==> src/rtl/mul_div_unit.sv <==
// Iterative multiply/divide unit for the EXE stage. Owns HI/LO, stalls the
// pipeline through busy while an operation runs, and takes MTHI/MTLO writes.
//
// state | meaning
// IDLE  | waiting for mul_start/div_start; operands latched on start
// CALC  | one multiplier bit or one quotient bit per cycle, ITER cycles
// FIX   | sign correction and HI/LO commit
// DONE  | done pulse; pipeline advances; start inputs ignored
module mul_div_unit #(
  parameter int WIDTH = 32,
  parameter int ITER  = 32
) (
  input  logic             clk,
  input  logic             resetn,
  input  logic             mul_start,
  input  logic             div_start,
  input  logic             is_signed,
  input  logic [WIDTH-1:0] src_a,
  input  logic [WIDTH-1:0] src_b,
  input  logic             mthi_we,
  input  logic             mtlo_we,
  input  logic [WIDTH-1:0] mt_data,
  input  logic             flush,
  output logic [WIDTH-1:0] hi,
  output logic [WIDTH-1:0] lo,
  output logic             busy,
  output logic             done
);

  typedef enum logic [1:0] {S_IDLE, S_CALC, S_FIX, S_DONE} state_t;

  localparam logic [4:0] LAST_CNT = 5'(ITER - 1);

  state_t             state;
  logic [4:0]         cnt;
  logic               op_div;
  logic               sign_res;
  logic               sign_a;
  // Multiply: multiplicand. Divide: divisor.
  logic [WIDTH-1:0]   opnd;
  // Multiply: {partial product, remaining multiplier bits}.
  // Divide:   {partial remainder, dividend bits shifting out / quotient in}.
  logic [2*WIDTH-1:0] acc;

  logic [WIDTH-1:0]   abs_a, abs_b;
  logic [WIDTH:0]     mul_sum;
  logic [WIDTH:0]     div_shift, div_trial;
  logic [2*WIDTH-1:0] mul_next, div_next;
  logic [WIDTH-1:0]   quot, rem;

  // Operand magnitudes for signed ops and one iteration step of each algorithm
  always_comb begin
    abs_a     = (is_signed && src_a[WIDTH-1]) ? -src_a : src_a;
    abs_b     = (is_signed && src_b[WIDTH-1]) ? -src_b : src_b;
    mul_sum   = {1'b0, acc[2*WIDTH-1:WIDTH]} + (acc[0] ? {1'b0, opnd} : {(WIDTH+1){1'b0}});
    mul_next  = {mul_sum, acc[WIDTH-1:1]};
    div_shift = {acc[2*WIDTH-1:WIDTH], acc[WIDTH-1]};
    div_trial = div_shift - {1'b0, opnd};
    div_next  = div_trial[WIDTH] ? {div_shift[WIDTH-1:0], acc[WIDTH-2:0], 1'b0}
                                 : {div_trial[WIDTH-1:0], acc[WIDTH-2:0], 1'b1};
    quot      = acc[WIDTH-1:0];
    rem       = acc[2*WIDTH-1:WIDTH];
  end

  // Stall request; already high in the issuing cycle
  always_comb begin
    busy = resetn & ((state == S_IDLE && (mul_start || div_start) && !flush) ||
                     state == S_CALC || state == S_FIX);
  end

  // Sequencer, datapath registers and HI/LO; the FIX commit is placed after
  // the MT writes so it wins when both land in the same cycle
  always_ff @(posedge clk or negedge resetn) begin
    if (!resetn) begin
      state    <= S_IDLE;
      cnt      <= '0;
      op_div   <= 1'b0;
      sign_res <= 1'b0;
      sign_a   <= 1'b0;
      opnd     <= '0;
      acc      <= '0;
      hi       <= '0;
      lo       <= '0;
      done     <= 1'b0;
    end else begin
      done <= 1'b0;
      if (mthi_we) hi <= mt_data;
      if (mtlo_we) lo <= mt_data;
      if (flush) begin
        state <= S_IDLE;
      end else begin
        case (state)
          S_IDLE: begin
            if (mul_start || div_start) begin
              op_div   <= div_start;
              sign_res <= is_signed & (src_a[WIDTH-1] ^ src_b[WIDTH-1]);
              sign_a   <= is_signed & src_a[WIDTH-1];
              opnd     <= div_start ? abs_b : abs_a;
              acc      <= {{WIDTH{1'b0}}, (div_start ? abs_a : abs_b)};
              cnt      <= '0;
              state    <= S_CALC;
            end
          end
          S_CALC: begin
            acc <= op_div ? div_next : mul_next;
            cnt <= cnt + 5'd1;
            if (cnt == LAST_CNT) state <= S_FIX;
          end
          S_FIX: begin
            if (!op_div) begin
              {hi, lo} <= sign_res ? -acc : acc;
            end else if (opnd != '0) begin
              lo <= sign_res ? -quot : quot;
              hi <= sign_a ? -rem : rem;
            end
            done  <= 1'b1;
            state <= S_DONE;
          end
          default: state <= S_IDLE;
        endcase
      end
    end
  end

endmodule
==> config.mk <==
export PLATFORM = asap7
export DESIGN_NAME = mul_div_unit
export DESIGN_NICKNAME = d
export VERILOG_FILES = /design/src/rtl/mul_div_unit.sv
export SDC_FILE = /design/constraint.sdc
export NUM_CORES = 1
export LEC_CHECK = 0
export ABC_AREA = 1
export BUFFER_PORTS_ARGS = -buffer_cell BUFx2_ASAP7_75t_R
export CORE_MARGIN = 1
export CORE_UTILIZATION = 50
export CORNER = TC
export CTS_CLUSTER_DIAMETER = 5
export DETAILED_ROUTE_END_ITERATION = 12
export HOLD_SLACK_MARGIN = 12.0
export MAX_ROUTING_LAYER = M5
export PLACE_DENSITY = 0.79
export SLEW_MARGIN = 30
export SYNTH_ARGS = -nofsm -noshare
export SYNTH_HDL_FRONTEND = slang
export SYNTH_SLANG_ARGS = --single-unit
export TNS_END_PERCENT = 30
==> constraint.sdc <==
# times in ps, capacitances in fF
create_clock -name clk -period 640 [get_ports clk]
set_clock_uncertainty 5 [all_clocks]
set_input_delay 32 -clock clk [delete_from_list [all_inputs] [get_ports clk]]
set_output_delay 32 -clock clk [all_outputs]
set_load 0.5 [all_outputs]
==> results_dict.tcl, run 1 <==
set metrics [dict create \
    outcome "completed" \
    num_rows 95 \
    clockBufferDepth 2 \
    grt_pass1_wl_mm 14.40 \
    max_stage_delay_ps 75 \
    avgSynthCellArea_um2 0.1123 \
    worstMarginPinSlew_ps 238.4 \
    numPortBuffers 169 \
    synth_top_area_cell "DFFASRHQNx1" \
    worst_ep_required_time_ps 695 \
    antennaDiodeCount 0 \
    drtAntennaViolNets 0 \
    overflow 0 \
    grt_busiest_layer "M2" \
    vias 28862 \
    die-area_um2 773.1 \
    syn_area_um2 333.0 \
    yosysMostFrequentCell "INVx1" \
    ys_seq_area_frac 0.1947 \
    gp_congestion 0.8062 \
    ctsHoldBuffers 235 \
    hold_path.class "in2reg" \
    ys_async_sr_fraction 1.000 \
    synth_top_area_share 0.1947 \
    track_usage 0.1954 \
    tns_ps 0 \
    cts_made_buffers 17 \
    path_clk_slew_ps 16 \
    cts_tree "built" \
    synth.area.top_cells "DFFASRHQNx1 (19%), OAI21x1 (9.4%), AOI21x1 (9.1%), NOR2x1 (8.9%), AO21x1 (8.1%)" \
    pre_cts_slack_ps 126.3 \
    synth_seq_cells 171 \
    post-route-min-period_ps 519.6 \
    clock-sinks 171 \
    cp_slowest_cell "DFFASRHQNx1" \
    wl_per_cell_um 2.644 \
    synth.distinct_cells 46 \
    drive_above_1_share 0.2760 \
    grt_use_m2 0.3466 \
    grt_pass1_vias 25269 \
    synthTopCellsByCount "INVx1 (370), NOR2x1 (339), AO21x1 (308)" \
    min_period_over_period 0.8119 \
    die-width_um 27.81 \
    crit_path_start_kind "flip-flop" \
    fp.dieH_um 27.81 \
    cp_top_family "buffers and inverters" \
    first_pass_iters 4 \
    synth_top_flop_cell "DFFASRHQNx1" \
    drt_iter0_markers 612 \
    p_per_area_nw_per_um2 8044 \
    crit_path_cell_trace "INVx1 -> NOR2x1 -> FAx1 -> INVx1 -> NOR2x1 -> OAI21x1 -> OAI21x1 -> NAND2x1 -> AOI21x1 -> OAI21x1 -> NAND2x2 -> BUFx3 -> AOI21x1 -> OA21x2 -> OAI21x1" \
    drcViolationCount 0 \
    postCtsSetupRepairBufs 0 \
    worstPathMaxFanout 17 \
    critical_path_class "reg2reg" \
    endpoint_kind "flip-flop" \
    hold_violations 0 \
    clock-root-buffer "BUFx8" \
    m3_usage 0.3019 \
    dr_wl_m3_mm 4.687 \
    setup_viol 0 \
    maxCapViolations 0 \
    wl_m4_mm 1.559 \
    max_slew_margin 0.2551 \
    grt_use_m4 0.04688 \
    max_freq_mhz 1924 \
    arrival_ps 575 \
    crit_top_cell "OAI21x1" \
    core_um2 660.7 \
    wl_m2_mm 3.120 \
    p_leak_uw 0.2795 \
    finalWorstSetupSlack_ps 120.4 \
    synth_cells 2964 \
    postRouteWirelength_mm 9.702 \
    area_delta_synth_final_pct 12.45 \
    ys_warn_count 1 \
    peakVddDrop_uv 3907 \
    pin_count 170 \
    rsz0062_at_grt "false" \
    grt_max_degree 93 \
    clk_latency_ps 86 \
    initial_core_util 0.5040 \
    hpwl_mm 7.645 \
    path_buf_inv 3 \
    viasPerCell 7.866 \
    num-fill-cells 3467 \
    htree_levels 4 \
    slew_violations 0 \
    nNetsFinal 3524 \
]
## registers in the layout, summed over array words and instances, names as in the netlist
name / count
done: 1
lo: 32
sign_res: 1
op_div: 1
cnt: 5
opnd: 32
hi: 32
acc: 64
state: 2
sign_a: 1
## cell type report
class	instances	area [µm²]	share of cell area
clock buffer	20	5.890	0.01573
clock inverter	12	2.420	0.006464
inverter	388	17.32	0.04626
multi-input combinational	2222	234.4	0.6260
sequential	171	64.82	0.1731
tap	238	6.940	0.01854
tie	171	7.480	0.01998
timing repair buffer	447	35.15	0.09389
## cells in the final DEF, fill, tap and decap left out, types with 12 or more instances in the layout
cell type and n:
BUFx16f 16, OR3x1 53, BUFx2 403, AND3x1 110, AOI21x1 261, XOR2x2 130
AO21x1 308, AND4x1 26, OA21x2 115, NOR2x1 339, NAND2x1 276, NOR2x2 12
INVx2 19, OAI21x1 267, AND2x2 125, AO221x1 40, AOI22x1 16, DFFASRHQNx1 171
TIEHIx1 171, INVx1 367, XNOR2x2 29, NAND3x1 27, BUFx3 30, NAND2x2 17
## metrics by stage
step	util	cell area [µm²]	power [µW]	cells	hold slack (ps)
4_1_cts	0.5638	372.5	2963	3663	12.53
3_5_place_dp	0.5251	347.0	2555	3396	50.54
2_1_floorplan	-	340.4	2319	3134	5.837
5_1_grt	0.5667	374.4	3092	3669	16.12
3_3_place_gp	0.5247	346.7	2543	3394	50.39
6_report	0.5667	374.4	3012	3669	18.27
## per-layer routing
metal	share of wire	vias to the layer above
M1	-	10506
M7	0	-
M5	0.035	0
M3	0.48	2573
M6	0	0
M2	0.32	15536
M4	0.16	247
## path summary, 6_finish.rpt
check | from | endpoint | slack (ps) | depth (start not counted)
worst max-delay path | acc[31] | acc[45] | 120 | 15
worst min-delay path | mt_data[14] | lo[14] | 18 | 5
worst max register to register | acc[31] | acc[45] | 120 | 15
worst min register to register | cnt[0] | cnt[0] | 53 | 1
max in group asynchronous | resetn | acc[55] | 483 | 7
min in group asynchronous | resetn | acc[4] | 28 | 6
## worst register-to-register path: stages, from the launching register on
cell,delay (ps)
DFFASRHQNx1,75
INVx1,44
NOR2x1,28
FAx1,37
INVx1,32
NOR2x1,19
OAI21x1,12
OAI21x1,25
NAND2x1,15
AOI21x1,15
OAI21x1,18
NAND2x2,60
BUFx3,60
AOI21x1,16
OA21x2,22
OAI21x1,13
## report_power, final
group | internal, µW | switching, µW | leakage, µW | total (µW)
Clock | 209 | 162 | 0.0111 | 370
Sequential | 362 | 171 | 0.0288 | 533
Combinational | 854 | 1250 | 0.240 | 2110
## cells by family after synthesis
logic type	count (synthesis)	synth area share
XOR/XNOR	165	0.07974
other	1	0.0001314
AND/OR/NAND/NOR	1014	0.2822
buffers and inverters	570	0.1012
AO/OA/AOI/OAI	1041	0.3408
adder cells (fa/ha/maj)	2	0.001226
flip-flops	171	0.1947
Note: power is estimated with default switching activity, not from simulation.
==> inputs of run 2 (changes only) <==
--- a/config.mk
+++ b/config.mk
@@ -14,7 +14,7 @@
 export DETAILED_ROUTE_END_ITERATION = 12
 export HOLD_SLACK_MARGIN = 12.0
 export MAX_ROUTING_LAYER = M5
-export PLACE_DENSITY = 0.79
+export PLACE_DENSITY = 0.81
 export SLEW_MARGIN = 30
 export SYNTH_ARGS = -nofsm -noshare
 export SYNTH_HDL_FRONTEND = slang
==> constraint.sdc (replaced) <==
# times in ps, capacitances in fF
create_clock -name clk -period 460 [get_ports clk]
set_clock_uncertainty 5 [all_clocks]
set_input_delay 23 -clock clk [delete_from_list [all_inputs] [get_ports clk]]
set_output_delay 23 -clock clk [all_outputs]
set_load 0.5 [all_outputs]
==> run 2 against run 1 <==
Against the previous run:
- clock-buffer cell count is 2 lower
- clock power is 36% higher
- sequential power is 25% higher
- largest cell class unchanged
- critical endpoint is now acc[36]
- non-clock buffer count is 140 higher
- total power is 42% higher
- highest routed layer unchanged
==> results_dict.tcl, run 2 (synthesis gave the netlist of run 1 again) <==
set metrics [dict create \
    pin_count 170 \
    numPortBuffers 169 \
    num_rows 95 \
    postPlaceCellArea_um2 355.1 \
    rsz0062_at_grt "false" \
    track_usage 0.1983 \
    layout_common_cells "BUFx2 (452), INVx1 (367), NOR2x1 (339), AO21x1 (308), NAND2x1 (276)" \
    postRouteWirelength_mm 9.873 \
    tns_ps 0 \
    p_per_area_nw_per_um2 11110 \
    hpwl_mm 7.639 \
    path_clk_slew_ps 15 \
    htree_levels 4 \
    final_cells 3808 \
    num-fill-cells 3300 \
    critical_path_class "reg2reg" \
    clk_latency_ps 88 \
    grt_pass1_vias 25788 \
    gp_congestion 0.7745 \
    setup_viol 0 \
    largest_reg_flops 64 \
    antennaDiodeCount 0 \
    worst_ep_required_time_ps 511 \
    worstMarginPinSlew_ps 218.0 \
    maxCapViolations 0 \
    area_delta_synth_final_pct 15.93 \
    place_inst 3486 \
    die-area_um2 773.1 \
    peakVddDrop_uv 5332 \
    drtAntennaViolNets 0 \
    slew_violations 0 \
    p_leak_uw 0.2957 \
    drive_above_1_share 0.3042 \
    die-width_um 27.81 \
    grt_pass1_wl_mm 14.69 \
    fp.dieH_um 27.81 \
    outcome "completed" \
    vias 29998 \
    cts_tree "built" \
    grt_max_degree 103 \
    max_freq_mhz 2203 \
    drt_iter0_markers 648 \
    hold_violations 0 \
    wl_per_cell_um 2.593 \
    core_um2 660.7 \
    post-route-min-period_ps 454.0 \
    mostFrequentLayoutCell "BUFx2" \
    clock-root-buffer "BUFx8" \
    multiInputGateArea_um2 234.4 \
    regMostFlops "acc" \
    whs_ps 16.26 \
    nNetsFinal 3664 \
    crit_path_start_kind "flip-flop" \
    final-seq-area_um2 64.82 \
    drcViolationCount 0 \
    clockBufferDepth 2 \
    arrival_ps 505 \
    clock-sinks 171 \
    worstPathMaxFanout 31 \
    initial_core_util 0.5040 \
    first_pass_iters 6 \
    min_period_over_period 0.9870 \
    hold_path.class "in2reg" \
    endpoint_kind "flip-flop" \
    max_slew_margin 0.3188 \
    viasPerCell 7.878 \
    cts_made_buffers 17 \
    fin_area_um2 386.0 \
    overflow 0 \
]
run 2: worst paths after layout:
path	start	slack [ps]	depth (start not counted)	endpoint
setup / recovery	opnd[22]	6	12	acc[36]
hold / removal	mthi_we	16	4	hi[2]
setup reg to reg	opnd[22]	6	12	acc[36]
hold reg to reg	cnt[0]	54	1	cnt[0]
max in group asynchronous	resetn	325	7	acc[47]
min in group asynchronous	resetn	25	6	acc[10]
run 2: metal layers:
layer,up-vias,global-route usage,wire (µm)
M1,10782,-,-
M5,0,0.03769,347
M7,-,-,0
M6,0,-,0
M3,2923,0.3048,4764
M4,260,0.03725,1565
M2,16033,0.3627,3197
run 2: worst max-delay path, stage by stage (launching register included):
cell and delay [ps]:
DFFASRHQNx1 92, XOR2x2 59, NOR2x2 22, AOI21x1 22, OAI21x1 19, AOI21x1 32, INVx1 18, OAI21x1 25
NAND2x2 16, BUFx6f 30, NAND2x1 30, AOI21x1 18, OAI21x1 14
run 2: cell type report:
class / count / share of cell area
Clock buffer: 18 / 0.01420
Clock inverter: 13 / 0.007139
Sequential cell: 171 / 0.1679
Tap cell: 238 / 0.01798
Tie cell: 171 / 0.01938
Multi-Input combinational cell: 2222 / 0.6072
Inverter: 388 / 0.04487
Timing Repair Buffer: 587 / 0.1213
run 2: what timing repair did:
item,CTS,global route
hold buffers,282,3
endpoints found under the hold margin,191,8
setup buffers,0,2
setup endpoints to repair,0,1
run 2: per-stage QoR:
stage | power, µW | util | worst slack (ps)
after floorplan | 3226 | - | 38.54
final | 4289 | 0.5842 | 5.985
after global placement | 3624 | 0.5374 | 30.81
after global routing | 4406 | 0.5842 | 0.4927
after CTS | 4210 | 0.5812 | 21.05
after detailed placement | 3644 | 0.5374 | 27.19
run 2: where the power goes:
| part | internal, µW | switching (µW) |
|---|---|---|
| Sequential | 503 | 163 |
| Clock | 274 | 228 |
| Combinational | 1280 | 1850 |
| Total | 2050 | 2240 |
==> inputs of run 3 (changes only) <==
--- a/config.mk
+++ b/config.mk
@@ -15,6 +15,7 @@
 export HOLD_SLACK_MARGIN = 12.0
 export MAX_ROUTING_LAYER = M5
 export PLACE_DENSITY = 0.81
+export REMOVE_ABC_BUFFERS = 1
 export SLEW_MARGIN = 30
 export SYNTH_ARGS = -nofsm -noshare
 export SYNTH_HDL_FRONTEND = slang
==> run 3 against run 2 <==
Against the previous run:
- maximum frequency decreased by 0.16%
- cell count increased by 0.50%
- total power increased by 0.68%
- final area grew 0.20%
- die area did not move
- setup slack lost 0.71 ps
- first-iteration DRC count is 8.2% higher
- worst hold slack got worse by 1.7 ps
- sequential power is 1% lower
- largest power group unchanged
==> results_dict.tcl, run 3 (synthesis gave the netlist of run 1 again) <==
set metrics [dict create \
    outcome "completed" \
    die-width_um 27.81 \
    p_leak_uw 0.2966 \
    drive_above_1_share 0.3082 \
    peakVddDrop_uv 5053 \
    setup_viol 0 \
    viasPerCell 7.742 \
    area_delta_synth_final_pct 16.15 \
    postRouteWirelength_mm 10.18 \
    num-fill-cells 3215 \
    drt_iter0_markers 701 \
    clock-sinks 171 \
    r2r_end "acc[57]" \
    maxCapViolations 0 \
    cts_made_buffers 17 \
    grt_max_degree 103 \
    max_freq_mhz 2199 \
    max_slew_margin 0.1906 \
    worstHoldStart "mt_data[27]" \
    wl_per_cell_um 2.660 \
    core_um2 660.7 \
    drcViolationCount 0 \
    critical_path_class "reg2reg" \
    first_pass_iters 4 \
    fp.dieH_um 27.81 \
    dr_wl_m3_mm 5.051 \
    clk_latency_ps 86 \
    reg2reg_depth 14 \
    numPortBuffers 169 \
    wl_m4_mm 1.741 \
    slew_violations 0 \
    post-route-min-period_ps 454.7 \
    regMostFlops "acc" \
    mostFrequentLayoutCell "BUFx2" \
    grt_pass1_vias 26017 \
    worstMarginPinSlew_ps 259.0 \
    holdPathStages 6 \
    largest_reg_flops 64 \
    track_usage 0.2037 \
    hpwl_mm 7.852 \
    layout_common_cells "BUFx2 (461), INVx1 (366), NOR2x1 (339), AO21x1 (308), NAND2x1 (276)" \
    clockBufferDepth 2 \
    antennaDiodeCount 0 \
    gp_congestion 0.7755 \
    drtAntennaViolNets 0 \
    rr_startpoint "acc[0]" \
    path_clk_slew_ps 15 \
    num_rows 95 \
    grt_pass1_wl_mm 14.90 \
    pin_count 170 \
    min_period_over_period 0.9885 \
    crit_path_start_kind "flip-flop" \
    min_to "hi[27]" \
    p_per_area_nw_per_um2 11170 \
    worstPathMaxFanout 50 \
    initial_core_util 0.5040 \
    hold_violations 0 \
    overflow 0 \
    power_uw 4318 \
    htree_levels 4 \
    tns_ps 0 \
    vias 29630 \
    hold_path.class "in2reg" \
    nNetsFinal 3682 \
    worst_ep_required_time_ps 512 \
    die-area_um2 773.1 \
    final_cells 3827 \
    cts_tree "built" \
    endpoint_kind "flip-flop" \
    wl_m2_mm 3.044 \
    fin_util 0.5854 \
    rsz0062_at_grt "false" \
    r2r_slack_ps 5 \
    clock-root-buffer "BUFx8" \
    arrival_ps 507 \
    place_inst 3499 \
]
run 3: critical path, stage by stage (launching register included):
cell	delay [ps]
DFFASRHQNx1	69
BUFx8	50
NOR2x1	27
XOR2x2	39
INVx1	23
NOR2x1	24
NAND2x1	30
NOR2x1	29
INVx1	23
NOR2x1	17
OAI21x1	13
NAND3x1	13
AOI21x1	15
AOI21x1	16
OAI21x1	14
run 3: layer usage:
metal,track usage,up-vias,share of wire
M7,-,-,0
M6,-,0,0
M5,0.03779,0,0.034
M4,0.05952,269,0.17
M3,0.3232,2792,0.50
M2,0.3415,15749,0.30
M1,-,10820,-
run 3: how the worst max path moves through the flow:
stage / slack, ps / to / from
after global routing: 2 / acc[57] / acc[0]
after global placement: 29 / acc[59] / acc[0]
after CTS: 16 / acc[51] / acc[0]
final: 5 / acc[57] / acc[0]
after floorplan: -832 / lo[10] / op_div
after detailed placement: 24 / acc[59] / acc[0]
run 3: repair_timing:
action	in CTS	in global routing
endpoints found under the setup margin	0	12
setup buffers	0	1
hold buffers	291	2
gates resized for setup	0	2
endpoints found under the hold margin	193	10
run 3: layout make-up:
class | instances | area, µm² | area share
multi-input combinational | 2222 | 234.4 | 0.6062
sequential | 171 | 64.82 | 0.1676
timing repair buffer | 605 | 47.55 | 0.1229
inverter | 388 | 17.34 | 0.04482
tie | 171 | 7.480 | 0.01934
tap | 238 | 6.940 | 0.01794
clock buffer | 18 | 5.511 | 0.01425
clock inverter | 14 | 2.668 | 0.006899
run 3: per-stage QoR:
| step | hold WS (ps) | worst slack (ps) | cell area [µm²] |
|---|---|---|---|
| after floorplan | -3.163 | -831.7 | 324.0 |
| after global placement | 35.16 | 28.93 | 356.5 |
| after detailed placement | 33.93 | 23.76 | 356.5 |
| after CTS | 12.15 | 16.40 | 385.8 |
| after global routing | 13.65 | 2.115 | 386.7 |
| final | 14.60 | 5.276 | 386.7 |
run 3: power breakdown:
group          leakage (µW)  internal [µW]  switching [µW]
registers            0.0288            503             154
clock network        0.0110            278             234
logic                 0.257           1280            1860
total                 0.297           2070            2250
